===== src/rtl/uart_rx.sv =====
// 8N1 UART receiver: oversampled start/data/stop detection with a valid/read
// handshake toward the host, plus sticky framing-error and overrun flags.
module uart_rx #(
  parameter int unsigned SYNC_STAGES = 2,
  parameter int unsigned P_9600      = 5208,
  parameter int unsigned P_115K      = 434,
  parameter int unsigned P_1M        = 50,
  parameter int unsigned P_4M        = 12
) (
  input  logic       uart_clock,
  input  logic       uart_reset,
  input  logic       uart_d_in,
  input  logic [1:0] freq_control,
  input  logic       uart_rx_read,
  output logic [7:0] uart_d_out,
  output logic       uart_rx_valid,
  output logic       uart_rx_busy,
  output logic       uart_frame_err,
  output logic       uart_overrun
);

  typedef enum logic [2:0] {
    StIdle,
    StStart,
    StData,
    StStop,
    StBreakWait
  } state_e;

  state_e state_q, state_d;

  logic [SYNC_STAGES-1:0] sync_q;
  logic                   rx_s;

  logic [12:0] clk_count_q, clk_count_d;
  logic [3:0]  bit_count_q, bit_count_d;
  logic [7:0]  shift_q, shift_d;
  logic [12:0] p_lat_q, p_lat_d;
  logic [12:0] p_sel;
  logic [12:0] half;

  logic [7:0] dout_q, dout_d;
  logic       valid_q, valid_d;
  logic       frame_err_q, frame_err_d;
  logic       overrun_q, overrun_d;

  logic       deliver;
  logic       frame_err_set;
  logic       rd_accept;

  // Reset to all 1s so a reset never looks like a start bit on the idle line.
  always_ff @(posedge uart_clock) begin
    if (uart_reset) begin
      sync_q <= '1;
    end else begin
      sync_q <= {sync_q[SYNC_STAGES-2:0], uart_d_in};
    end
  end

  assign rx_s = sync_q[SYNC_STAGES-1];

  always_comb begin
    p_sel = 13'(P_4M);
    unique case (freq_control)
      2'b00: p_sel = 13'(P_9600);
      2'b01: p_sel = 13'(P_115K);
      2'b10: p_sel = 13'(P_1M);
      2'b11: p_sel = 13'(P_4M);
      default: p_sel = 13'(P_4M);
    endcase
  end

  assign half = {1'b0, p_lat_q[12:1]};

  // Frame sequencing.
  always_comb begin
    state_d       = state_q;
    clk_count_d   = clk_count_q;
    bit_count_d   = bit_count_q;
    shift_d       = shift_q;
    p_lat_d       = p_lat_q;
    deliver       = 1'b0;
    frame_err_set = 1'b0;

    unique case (state_q)
      StIdle: begin
        if (!rx_s) begin
          p_lat_d     = p_sel;
          clk_count_d = '0;
          state_d     = StStart;
        end
      end

      StStart: begin
        if (clk_count_q == half) begin
          clk_count_d = '0;
          if (!rx_s) begin
            bit_count_d = '0;
            state_d     = StData;
          end else begin
            // Start bit not held through mid-bit: treat as a glitch.
            state_d = StIdle;
          end
        end else begin
          clk_count_d = clk_count_q + 13'd1;
        end
      end

      StData: begin
        if (clk_count_q == p_lat_q) begin
          shift_d     = {rx_s, shift_q[7:1]};
          clk_count_d = '0;
          bit_count_d = bit_count_q + 4'd1;
          if (bit_count_q == 4'd7) begin
            state_d = StStop;
          end
        end else begin
          clk_count_d = clk_count_q + 13'd1;
        end
      end

      StStop: begin
        if (clk_count_q == p_lat_q) begin
          clk_count_d = '0;
          if (rx_s) begin
            deliver = 1'b1;
            state_d = StIdle;
          end else begin
            frame_err_set = 1'b1;
            state_d       = StBreakWait;
          end
        end else begin
          clk_count_d = clk_count_q + 13'd1;
        end
      end

      StBreakWait: begin
        // Hold off until the line returns high so a break is not re-read as starts.
        if (rx_s) begin
          state_d = StIdle;
        end
      end

      default: begin
        state_d = StIdle;
      end
    endcase
  end

  // Host-side holding register and sticky flags.
  assign rd_accept = uart_rx_read & valid_q;

  always_comb begin
    dout_d      = dout_q;
    valid_d     = valid_q;
    frame_err_d = frame_err_q;
    overrun_d   = overrun_q;

    if (rd_accept) begin
      valid_d     = 1'b0;
      frame_err_d = 1'b0;
      overrun_d   = 1'b0;
    end

    if (deliver) begin
      dout_d  = shift_q;
      valid_d = 1'b1;
      if (valid_q && !uart_rx_read) begin
        overrun_d = 1'b1;
      end
    end

    if (frame_err_set) begin
      frame_err_d = 1'b1;
    end
  end

  always_ff @(posedge uart_clock) begin
    if (uart_reset) begin
      state_q     <= StIdle;
      clk_count_q <= '0;
      bit_count_q <= '0;
      shift_q     <= '0;
      p_lat_q     <= '0;
      dout_q      <= '0;
      valid_q     <= 1'b0;
      frame_err_q <= 1'b0;
      overrun_q   <= 1'b0;
    end else begin
      state_q     <= state_d;
      clk_count_q <= clk_count_d;
      bit_count_q <= bit_count_d;
      shift_q     <= shift_d;
      p_lat_q     <= p_lat_d;
      dout_q      <= dout_d;
      valid_q     <= valid_d;
      frame_err_q <= frame_err_d;
      overrun_q   <= overrun_d;
    end
  end

  assign uart_d_out     = dout_q;
  assign uart_rx_valid  = valid_q;
  assign uart_rx_busy   = (state_q != StIdle);
  assign uart_frame_err = frame_err_q;
  assign uart_overrun   = overrun_q;

endmodule


===== config.mk =====
export PLATFORM = asap7
export DESIGN_NAME = uart_rx
export DESIGN_NICKNAME = d
export VERILOG_FILES = /design/src/rtl/uart_rx.sv
export SDC_FILE = /design/constraint.sdc
export NUM_CORES = 1
export LEC_CHECK = 0
export ABC_AREA = 0
export BUFFER_PORTS_ARGS = -buffer_cell BUFx4_ASAP7_75t_R
export CAP_MARGIN = 20
export CORE_ASPECT_RATIO = 0.75
export CORE_MARGIN = 2
export CORE_UTILIZATION = 60
export CORNER = BC
export CTS_BUF_LIST = BUFx4_ASAP7_75t_R
export DETAILED_ROUTE_END_ITERATION = 8
export PLACE_DENSITY = 0.81
export RECOVER_POWER = 25
export SLEW_MARGIN = 5
export SYNTH_ARGS = -nofsm -noshare
export SYNTH_HDL_FRONTEND = slang
export SYNTH_SLANG_ARGS = --single-unit

===== constraint.sdc =====
# times in ps, capacitances in fF
create_clock -name uart_clock -period 610 [get_ports uart_clock]
set_input_delay 122 -clock uart_clock [delete_from_list [all_inputs] [get_ports uart_clock]]
set_output_delay 122 -clock uart_clock [all_outputs]
set_load 2 [all_outputs]

---- Yosys cells after proc, flatten, opt, wreduce, memory -nomap -nowiden ----
Cells that the tools add are included.
operators by class
  add/subtract/negate cells ............... 2
  eq/ne operators ......................... 17
  multiplexer cells ....................... 30
  bitwise operators ....................... 2
  reduce and logical (&&, ||, !) cells .... 15
operators by type and width
  cell                                            count
  case mux 13 bit (4 select lines)                1
  2-to-1 mux 13 bit                               3
  case mux 13 bit (3 select lines)                1
  2-to-1 mux 3 bit                                7
  case mux 3 bit (5 select lines)                 1
  inequality test 2 bit (second input constant)   7
  adder 13 x 1 -> 13 bit (second input constant)  1
  == test 13 x 12 -> 1 bit                        1
  == test 13 bit                                  1
  2-to-1 mux 1 bit                                12
  2-to-1 mux 4 bit                                3
  case mux 4 bit (2 select lines)                 1
  == test 3 x 2 -> 1 bit (second input constant)  2
  AND reduction 2 bit                             3
  AND reduction 6 bit                             1
  nonzero test 2 bit                              3
  nonzero test 3 bit                              2
  adder 4 x 1 -> 4 bit (second input constant)    1
  == test 2 bit (second input constant)           2
  == test 4 x 3 -> 1 bit (second input constant)  1
  AND reduction 4 bit                             1
  == test 3 x 1 -> 1 bit (second input constant)  1
  == test 3 bit (second input constant)           1
  zero test 3 bit                                 1
  other kinds (8)                                 8
word-level totals
  bits in registers ....................... 54
  input bits .............................. 6
  output and inout bits ................... 12

---- Logic depth before layout (Yosys ltp) ----
Gate-level depths: netlist of the first run.
  depth in word-level cells ............... 4
  gate-level depth with buffers ........... 8
  depth with buffers taken out ............ 6

---- Least setup slack after synthesis of the first run ----
OpenSTA, ideal clock, no wires.
  kind .................................... reg2out
  start point ............................. register state_q[2]
  end point ............................... output uart_rx_busy
  arrival time ............................ 105.1 ps
  data required time ...................... 488.0 ps
  slack ................................... 382.9 ps
  stages on the path, launching flop included .. 4
  buffers on the path ..................... 1
  cells stage by stage .................... DFFHQNx1 BUFx2 AND3x1 INVx1
between the ends
  word-level cells in the longest chain between the ends .. 1
RTL lines
  what                      RTL line  RTL
  start: declaration        30        state_e state_q, state_d;
  start signal: assignment  180       state_q <= StIdle;
  start signal: assignment  190       state_q <= state_d;
  nonzero test 3 bit        204       assign uart_rx_busy = (state_q != StIdle);
  end: declaration          17        output logic uart_rx_busy,
Every way passes these cells.

---- Worst setup path after layout of the first run ----
Same ends and word-level chain as after synthesis.

==> results.toml, run 1 <==
[outcome]
status = "completed"

[critical_path]
crit_path_max_fanout = 11
critPathBufInv = 2
crit_family = "flip-flops"
startpoint_type = "flop"
crit_type = "reg2out"
path_cells = "AND3x1 -> INVx1 -> BUFx4"
crit_arrival_ps = 175
required_ps = 488
cpMaxStageDelayCell = "DFFHQNx1"
slowest_delay_ps = 67
critPathCaptureType = "output port"

[placed_design]
placed_area_um2 = 39.1
io_buffers = 17
place_congestion = 0.560
hpwl_um = 450

[power_and_ir_drop]
leakage_uw = 0.0271
peakVddDrop_v = 0.00198
finalPower_uw = 205
powerDensity_mw_per_mm2 = 5150

[floorplanning]
initial_core_util = 0.641
dieWidth_um = 13.1
ios = 18
rows = 24
die_h_um = 10.9
die-area_um2 = 143
core_um2 = 58.8

[synth]
yosysWarningCount = 1
avgSynthCellArea_um2 = 0.131
ys_seq_area_frac = 0.364
yosys_register_bits = 47
synthesis.nets = 293
synth.distinct_cells = 30
synth_area_um2 = 37.7
syn_inst = 287

[final_layout]
final_cell_mix = "47 x DFFHQNx1, 31 x INVx1, 23 x NAND2x1"
nets = 298
nFillCells = 309
diodes = 0
drive_above_1_share = 0.348
design_area_um2 = 39.8
mostFrequentLayoutCell = "DFFHQNx1"
final_core_util = 0.677
area_growth_pct = 5.61

[clock_network]
htree_levels = 2
hold_buffers = 0
clk_latency_ps = 43
clockBufferDepth = 2
cts_buffers = 5
postCtsSetupRepairBufs = 0
clkTransAtPathRegs_ps = 20
cts-root-buf = "BUFx4"
cts_tree = "built"
cts_resized = 0
numClockSinks = 47

[grt]
grt_use_total = 0.0511
grt_pass1_wl_um = 1000
globalRouteOverflowTotal = 0
grt_pass1_vias = 2135
grt_start_max_net_pins = 27

[sta]
setup-tns-final_ps = 0
fin_crit_sh = 0.487
period_needed_ps = 297
fmax_mhz = 3370
fin_skew_ps = 2.98
slew_headroom = 0.636
slew_viol_final = 0
rsz0062_at_grt = "no"
finalSetupViolCount = 0
tightest_slew_ps = 116
hold_viol = 0

[route]
wl_m3_um = 240
wire_per_inst_um = 1.75
wl_m4_um = 81
ant_nets = 0
highest_layer = "M5"
vias = 2383
wl_m2_um = 271
via_per_inst = 6.99
drt_iter0_drc = 45
drcViolationCount = 0
drt-total-wl_um = 598
drt_pass1_iterations = 4

[flow_run]
maxCapViolCount = 0

[worst_hold_path]
hold_class = "reg2reg"
==> final cells by class <==
| cell class | instances | area (µm²) | area share |
|---|---|---|---|
| timing repair buffer | 17 | 1.71 | 0.0429 |
| multi-input combinational | 190 | 20.8 | 0.524 |
| clock inverter | 2 | 0.160 | 0.00403 |
| sequential | 47 | 13.7 | 0.345 |
| inverter | 31 | 1.36 | 0.0341 |
| tap | 48 | 1.40 | 0.0352 |
| clock buffer | 6 | 0.612 | 0.0154 |
==> cells in the mapped netlist <==
master | number | area [µm²]
DFFHQNx1 | 47 | 13.7
INVx1 | 31 | 1.36
NAND2x1 | 23 | 2.01
OA211x2 | 17 | 1.98
OA21x2 | 17 | 1.74
AO21x1 | 15 | 1.31
XOR2x2 | 13 | 2.08
NOR2x1 | 12 | 1.05
OR3x1 | 12 | 1.05
AND3x1 | 11 | 0.962
BUFx2 | 11 | 0.802
AOI21x1 | 9 | 1.05
AND2x4 | 8 | 1.17
XNOR2x2 | 8 | 1.28
AND2x2 | 6 | 0.525
OAI21x1 | 6 | 0.700
OR2x2 | 6 | 0.525
OR4x1 | 6 | 0.612
AOI211x1 | 4 | 0.700
AND3x2 | 3 | 0.306
AND4x1 | 3 | 0.306
BUFx3 | 3 | 0.262
BUFx6f | 3 | 0.437
NAND3x1 | 3 | 0.481
AND5x1 | 2 | 0.233
BUFx4f | 2 | 0.233
OAI22x1 | 2 | 0.292
OR5x1 | 2 | 0.233
AO221x1 | 1 | 0.146
OR4x2 | 1 | 0.117
==> logic make-up (layout without fill, tap and decap cells) <==
logic type             count (synthesis)  in the layout  share of synthesized area
AND/OR/NAND/NOR                       98             98                      0.254
buffers and inverters                 50             56                     0.0821
AO/OA/AOI/OAI                         71             71                      0.210
XOR/XNOR                              21             21                     0.0894
flip-flops                            47             47                      0.364
==> where the power goes <==
group	switching [µW]	total (µW)	internal [µW]	leakage (µW)
clock network	38.4	63.9	25.5	0.000571
logic	11.9	21.6	9.69	0.0189
registers	2.33	119	117	0.00769
==> worst paths after layout <==
| kind | slack [ps] | cells past startpoint | start | endpoint |
|---|---|---|---|---|
| worst max register to register | 368 | 6 | clk_count_q[4] | clk_count_q[6] |
| worst max-delay path | 313 | 3 | state_q[2] | uart_rx_busy |
| worst min register to register | 31 | 1 | sync_q[0] | sync_q[1] |
| worst min-delay path | 31 | 1 | sync_q[0] | sync_q[1] |
==> through the flow <==
| stage | hold slack, ps | setup WS (ps) | cells |
|---|---|---|---|
| after floorplan | 30.4 | 383 | 287 |
| after global placement | 30.4 | 317 | 333 |
| after detailed placement | 30.8 | 314 | 333 |
| after CTS | 31.2 | 312 | 341 |
| after global routing | 32.0 | 306 | 341 |
| final | 31.2 | 313 | 341 |
==> flip-flops by register name, summed over array words and instances (netlist names) <==
register        cells
clk_count_q        13
shift_q             8
uart_d_out          8
p_lat_q             6
bit_count_q         4
state_q             3
sync_q              2
uart_frame_err      1
uart_overrun        1
uart_rx_valid       1
==> worst reg2reg max path: cells and delay by family (launching register included) <==
kind / cells / stage delay (ps)
and+or+nand+nor: 3 / 94
AOI/OAI and AO/OA: 2 / 55
xor gates and xnor gates: 1 / 29
DFF: 1 / 63
==> routing by layer <==
layer	GRT usage	vias to the layer above
M6	0	0
M4	0.0236	12
M7	0	-
M2	0.138	1259
M5	0.00674	0
M1	-	977
M3	0.0807	135
Power figures use the tool's default switching activity.
==> run 2: changes to the inputs <==
==> constraint.sdc (replaced) <==
# times in ps, capacitances in fF
create_clock -name uart_clock -period 300 [get_ports uart_clock]
set_input_delay 60 -clock uart_clock [delete_from_list [all_inputs] [get_ports uart_clock]]
set_output_delay 60 -clock uart_clock [all_outputs]
set_load 2 [all_outputs]
==> results.toml, run 2 (same netlist as run 1, synthesis figures left out) <==
[route]
ant_nets = 0
drcViolationCount = 0
wire_per_inst_um = 1.81
drt_pass1_iterations = 2
drt_iter0_drc = 105
vias = 2416
drt-total-wl_um = 620
via_per_inst = 7.06

[floorplanning]
initial_core_util = 0.641
die-area_um2 = 143
ios = 18
rows = 24
die_h_um = 10.9
dieWidth_um = 13.1
core_um2 = 58.8

[final_layout]
nets = 299
stdcell_count = 342
mostFrequentLayoutCell = "DFFHQNx1"
top_register = "clk_count_q"
diodes = 0
area_growth_pct = 5.81
final_cell_mix = "47 x DFFHQNx1, 31 x INVx1, 23 x NAND2x1"
largest_reg_flops = 13
drive_above_1_share = 0.357
design_area_um2 = 39.8

[critical_path]
crit_arrival_ps = 176
reg2reg_from = "clk_count_q[6]"
startpoint_type = "flop"
critPathCapture = "uart_rx_busy"
required_ps = 240
rr_worst_depth = 6
crit_type = "reg2out"
r2r-end = "clk_count_q[0]"
crit_path_max_fanout = 11
critical_path.startpoint = "state_q[2]"
regToRegSetupSlack_ps = 67
critPathCaptureType = "output port"

[clock_network]
clk_latency_ps = 43
postCtsSetupRepairBufs = 0
clkTransAtPathRegs_ps = 22
hold_buffers = 0
numClockSinks = 47
cts_resized = 0
clockBufferDepth = 2
cts_tree = "built"
htree_levels = 2
cts_buffers = 5
cts-root-buf = "BUFx4"

[placed_design]
place_congestion = 0.545
placed_area_um2 = 39.1
preCtsSetupSlack_ps = 69.2
dp.cells = 334
io_buffers = 17
hpwl_um = 466

[sta]
slew_headroom = 0.752
rsz0062_at_grt = "no"
fin_skew_ps = 2.85
hold_viol = 0
setup_ws_ps = 64.2
slew_viol_final = 0
finalSetupViolCount = 0
tightest_slew_ps = 79.4
fin_crit_sh = 0.786
hold_ws_ps = 30.8
period_needed_ps = 236
fmax_mhz = 4240
setup-tns-final_ps = 0

[worst_hold_path]
hold_class = "in2reg"

[grt]
grt_pass1_wl_um = 1040
grt_use_total = 0.0531
globalRouteOverflowTotal = 0
grt_start_max_net_pins = 26
grt_pass1_vias = 2154

[flow_run]
maxCapViolCount = 0

[outcome]
status = "completed"

[power_and_ir_drop]
leakage_uw = 0.0272
powerDensity_mw_per_mm2 = 10400
peakVddDrop_v = 0.00290
run 2: per-stage QoR:
step | util | power (µW)
after floorplan | - | 291
after global placement | 0.666 | 297
after detailed placement | 0.666 | 297
after CTS | 0.679 | 417
after global routing | 0.678 | 425
final | 0.678 | 416
run 2: area by class of cell:
class                   instances  area [µm²]
well taps                      48        1.40
multi-input cells             190        20.9
clock inverters                 3       0.233
inverters                      31        1.36
flip-flops and latches         47        13.7
repair buffers                 18        1.78
fillers                       317        18.9
clock buffers                   5       0.510
run 2: how the worst min path moves through the flow:
stage	startpoint	endpoint	depth (start not counted)
2_1_floorplan	sync_q[0]	sync_q[1]	1
3_3_place_gp	sync_q[0]	sync_q[1]	1
3_5_place_dp	sync_q[0]	sync_q[1]	1
4_1_cts	uart_rx_read	uart_overrun	2
5_1_grt	uart_rx_read	uart_overrun	2
6_report	uart_rx_read	uart_overrun	2
run 2: metal layers:
| metal | vias up | wire length (µm) | GRT usage |
|---|---|---|---|
| M3 | 125 | 255 | 0.0884 |
| M1 | 979 | - | - |
| M7 | - | 0 | 0 |
| M5 | 0 | 5 | 0.00758 |
| M6 | 0 | 0 | 0 |
| M2 | 1300 | 301 | 0.140 |
| M4 | 12 | 58 | 0.0220 |
run 2: power by group:
part	internal, µW	switching (µW)
sequential	238	4.84
clock	46.0	83.0
combinational	20.2	24.2
run 2: worst max-delay path, stage by stage, from the launching register on:
cell	delay (ps)
DFFHQNx1	66
AND3x1	36
INVx1	9
BUFx4	20
==> run 3: changes to the inputs <==
--- a/config.mk
+++ b/config.mk
@@ -5,16 +5,16 @@
 export SDC_FILE = /design/constraint.sdc
 export NUM_CORES = 1
 export LEC_CHECK = 0
-export ABC_AREA = 0
+export ABC_AREA = 1
 export BUFFER_PORTS_ARGS = -buffer_cell BUFx4_ASAP7_75t_R
 export CAP_MARGIN = 20
 export CORE_ASPECT_RATIO = 0.75
 export CORE_MARGIN = 2
-export CORE_UTILIZATION = 60
+export CORE_UTILIZATION = 57
 export CORNER = BC
 export CTS_BUF_LIST = BUFx4_ASAP7_75t_R
 export DETAILED_ROUTE_END_ITERATION = 8
-export PLACE_DENSITY = 0.81
+export PLACE_DENSITY = 0.8
 export RECOVER_POWER = 25
 export SLEW_MARGIN = 5
 export SYNTH_ARGS = -nofsm -noshare
==> constraint.sdc (replaced) <==
# times in ps, capacitances in fF
create_clock -name uart_clock -period 210 [get_ports uart_clock]
set_input_delay 42 -clock uart_clock [delete_from_list [all_inputs] [get_ports uart_clock]]
set_output_delay 42 -clock uart_clock [all_outputs]
set_load 2 [all_outputs]
==> results.toml, run 3 <==
[critical_path]
critPathBufInv = 2
crit_path_max_fanout = 4
path_cells = "NAND2x1 -> NOR2x1 -> INVx1 -> BUFx4"
crit_family = "flip-flops"
crit_type = "reg2out"
required_ps = 168
startpoint_type = "flop"
crit_arrival_ps = 164
cpMaxStageDelayCell = "DFFHQNx1"
slowest_delay_ps = 48
critPathCaptureType = "output port"

[route]
vias = 3156
wl_m2_um = 357
ant_nets = 0
drt_pass1_iterations = 3
drt_iter0_drc = 46
drcViolationCount = 0
drt-total-wl_um = 820
via_per_inst = 6.58
wire_per_inst_um = 1.71
wl_m3_um = 373
wl_m4_um = 71

[flow_run]
maxCapViolCount = 0

[synth]
avgSynthCellArea_um2 = 0.128
synth_area_um2 = 47.6
synth.distinct_cells = 35
synth_top_area_share = 0.288
synthFlopType = "DFFHQNx1"
netlist_top_cells_count = "50 x INVx1, 47 x DFFHQNx1, 31 x NOR2x1"
yosysMostFrequentCell = "INVx1"
yosysWarningCount = 1
synth-async-reset-ratio = 0
synthesis.nets = 379
synthTopCellsByArea = "DFFHQNx1 29%, OAI21x1 7.1%, NOR2x2 7.0%"
ys_seq_area_frac = 0.288
synth_top_cell_by_area = "DFFHQNx1"
yosys_register_bits = 47
syn_inst = 373

[sta]
setup-tns-final_ps = 0
period_needed_ps = 206
fin_crit_sh = 0.979
fin_skew_ps = 3.91
slew_headroom = 0.829
tightest_slew_ps = 54.8
slew_viol_final = 0
hold_viol = 0
rsz0062_at_grt = "no"
fmax_mhz = 4860
finalSetupViolCount = 0

[grt]
grt_pass1_wl_um = 1360
grt_start_max_net_pins = 19
grt_use_total = 0.0606
grt_pass1_vias = 2905
globalRouteOverflowTotal = 0

[floorplanning]
core_um2 = 79.2
ios = 18
dieWidth_um = 14.6
initial_core_util = 0.602
die-area_um2 = 173
die_h_um = 11.9
rows = 28

[placed_design]
io_buffers = 17
hpwl_um = 671
place_congestion = 0.589

[power_and_ir_drop]
peakVddDrop_v = 0.00750
powerDensity_mw_per_mm2 = 15700
finalPower_uw = 852
leakage_uw = 0.0382
pwr-share-clk = 0.253
pwr-share-seq = 0.418
p_int_uw = 544
pwr-share-comb = 0.329
swShare = 0.362
p_switching_uw = 308

[clock_network]
cts_tree = "built"
cts_buffers = 5
numClockSinks = 47
clk_latency_ps = 47
cts-root-buf = "BUFx4"
hold_buffers = 0
clockBufferDepth = 2
htree_levels = 2
clkTransAtPathRegs_ps = 23

[final_layout]
area_growth_pct = 13.7
top_register = "clk_count_q"
nets = 429
largest_reg_flops = 13
final_cell_mix = "50 x INVx1, 43 x DFFHQNx1, 37 x BUFx3"
nFillCells = 393
drive_above_1_share = 0.375
diodes = 0
mostFrequentLayoutCell = "INVx1"

[outcome]
status = "completed"

[worst_hold_path]
hold_class = "in2reg"
-- run 3: cell count changes after synthesis, moves of 9 or more --
cell / change
OR3x1: -11
NAND3x1: +13
INVx1: +19
AND2x2: +14
OAI21x1: +23
NOR2x2: +23
OA21x2: -9
NOR2x1: +19
AOI21x1: +15
OA211x2: -15
-- run 3: cells by family after synthesis --
| group | count (synthesis) | synth area share |
|---|---|---|
| simple gates | 143 | 0.329 |
| compound gates | 88 | 0.200 |
| buf+inv | 72 | 0.105 |
| flops | 47 | 0.288 |
| xor+xnor | 23 | 0.0789 |
-- run 3: per-stage QoR --
step	hold WS, ps	utilization	instance area, µm²	std cells	setup WS (ps)
4_1_cts	13.1	0.679	53.8	478	0.953
5_1_grt	12.1	0.684	54.2	480	0.251
3_5_place_dp	31.2	0.662	52.4	470	0.926
6_report	13.6	0.684	54.2	480	4.42
3_3_place_gp	31.0	0.662	52.4	470	3.56
2_1_floorplan	30.4	-	47.7	373	3.40
-- run 3: path summary, 6_finish.rpt --
kind,to,cells past startpoint,start,slack [ps]
setup / recovery,uart_rx_busy,4,state_q[0],4
hold / removal,sync_q[0],2,uart_d_in,14
setup reg to reg,clk_count_q[2],10,clk_count_q[7],8
hold reg to reg,sync_q[1],1,sync_q[0],32
-- run 3: final cells by class --
type,count,area [µm²],share of cell area
multi-input combinational,254,29.2,0.538
tap,56,1.63,0.0301
sequential,47,13.8,0.254
inverter,55,2.54,0.0468
clock inverter,3,0.816,0.0151
clock buffer,5,0.510,0.00942
timing repair buffer,60,5.77,0.107
-- run 3: repair_timing --
action | in CTS | in global routing
endpoints found under the hold margin | 0 | 0
setup buffers | 0 | 2
resized for setup | 1 | 5
pin swaps | 0 | 0
setup endpoints to repair | 2 | 16
-- run 3: metal layers --
metal | part of all wire | global-route usage
M2 | 0.44 | 0.152
M3 | 0.45 | 0.110
M4 | 0.087 | 0.0157
M5 | 0.022 | 0.0166
M6 | 0 | 0
M7 | 0 | 0
-- run 3: power by group through the flow --
stage / Clock [µW] / Sequential, µW / Combinational [µW]
after detailed placement: 0 / 370 / 277
final: 215 / 356 / 280
after global routing: 229 / 357 / 291
after global placement: 0 / 370 / 275
after floorplan: 0 / 369 / 217
after CTS: 217 / 356 / 278
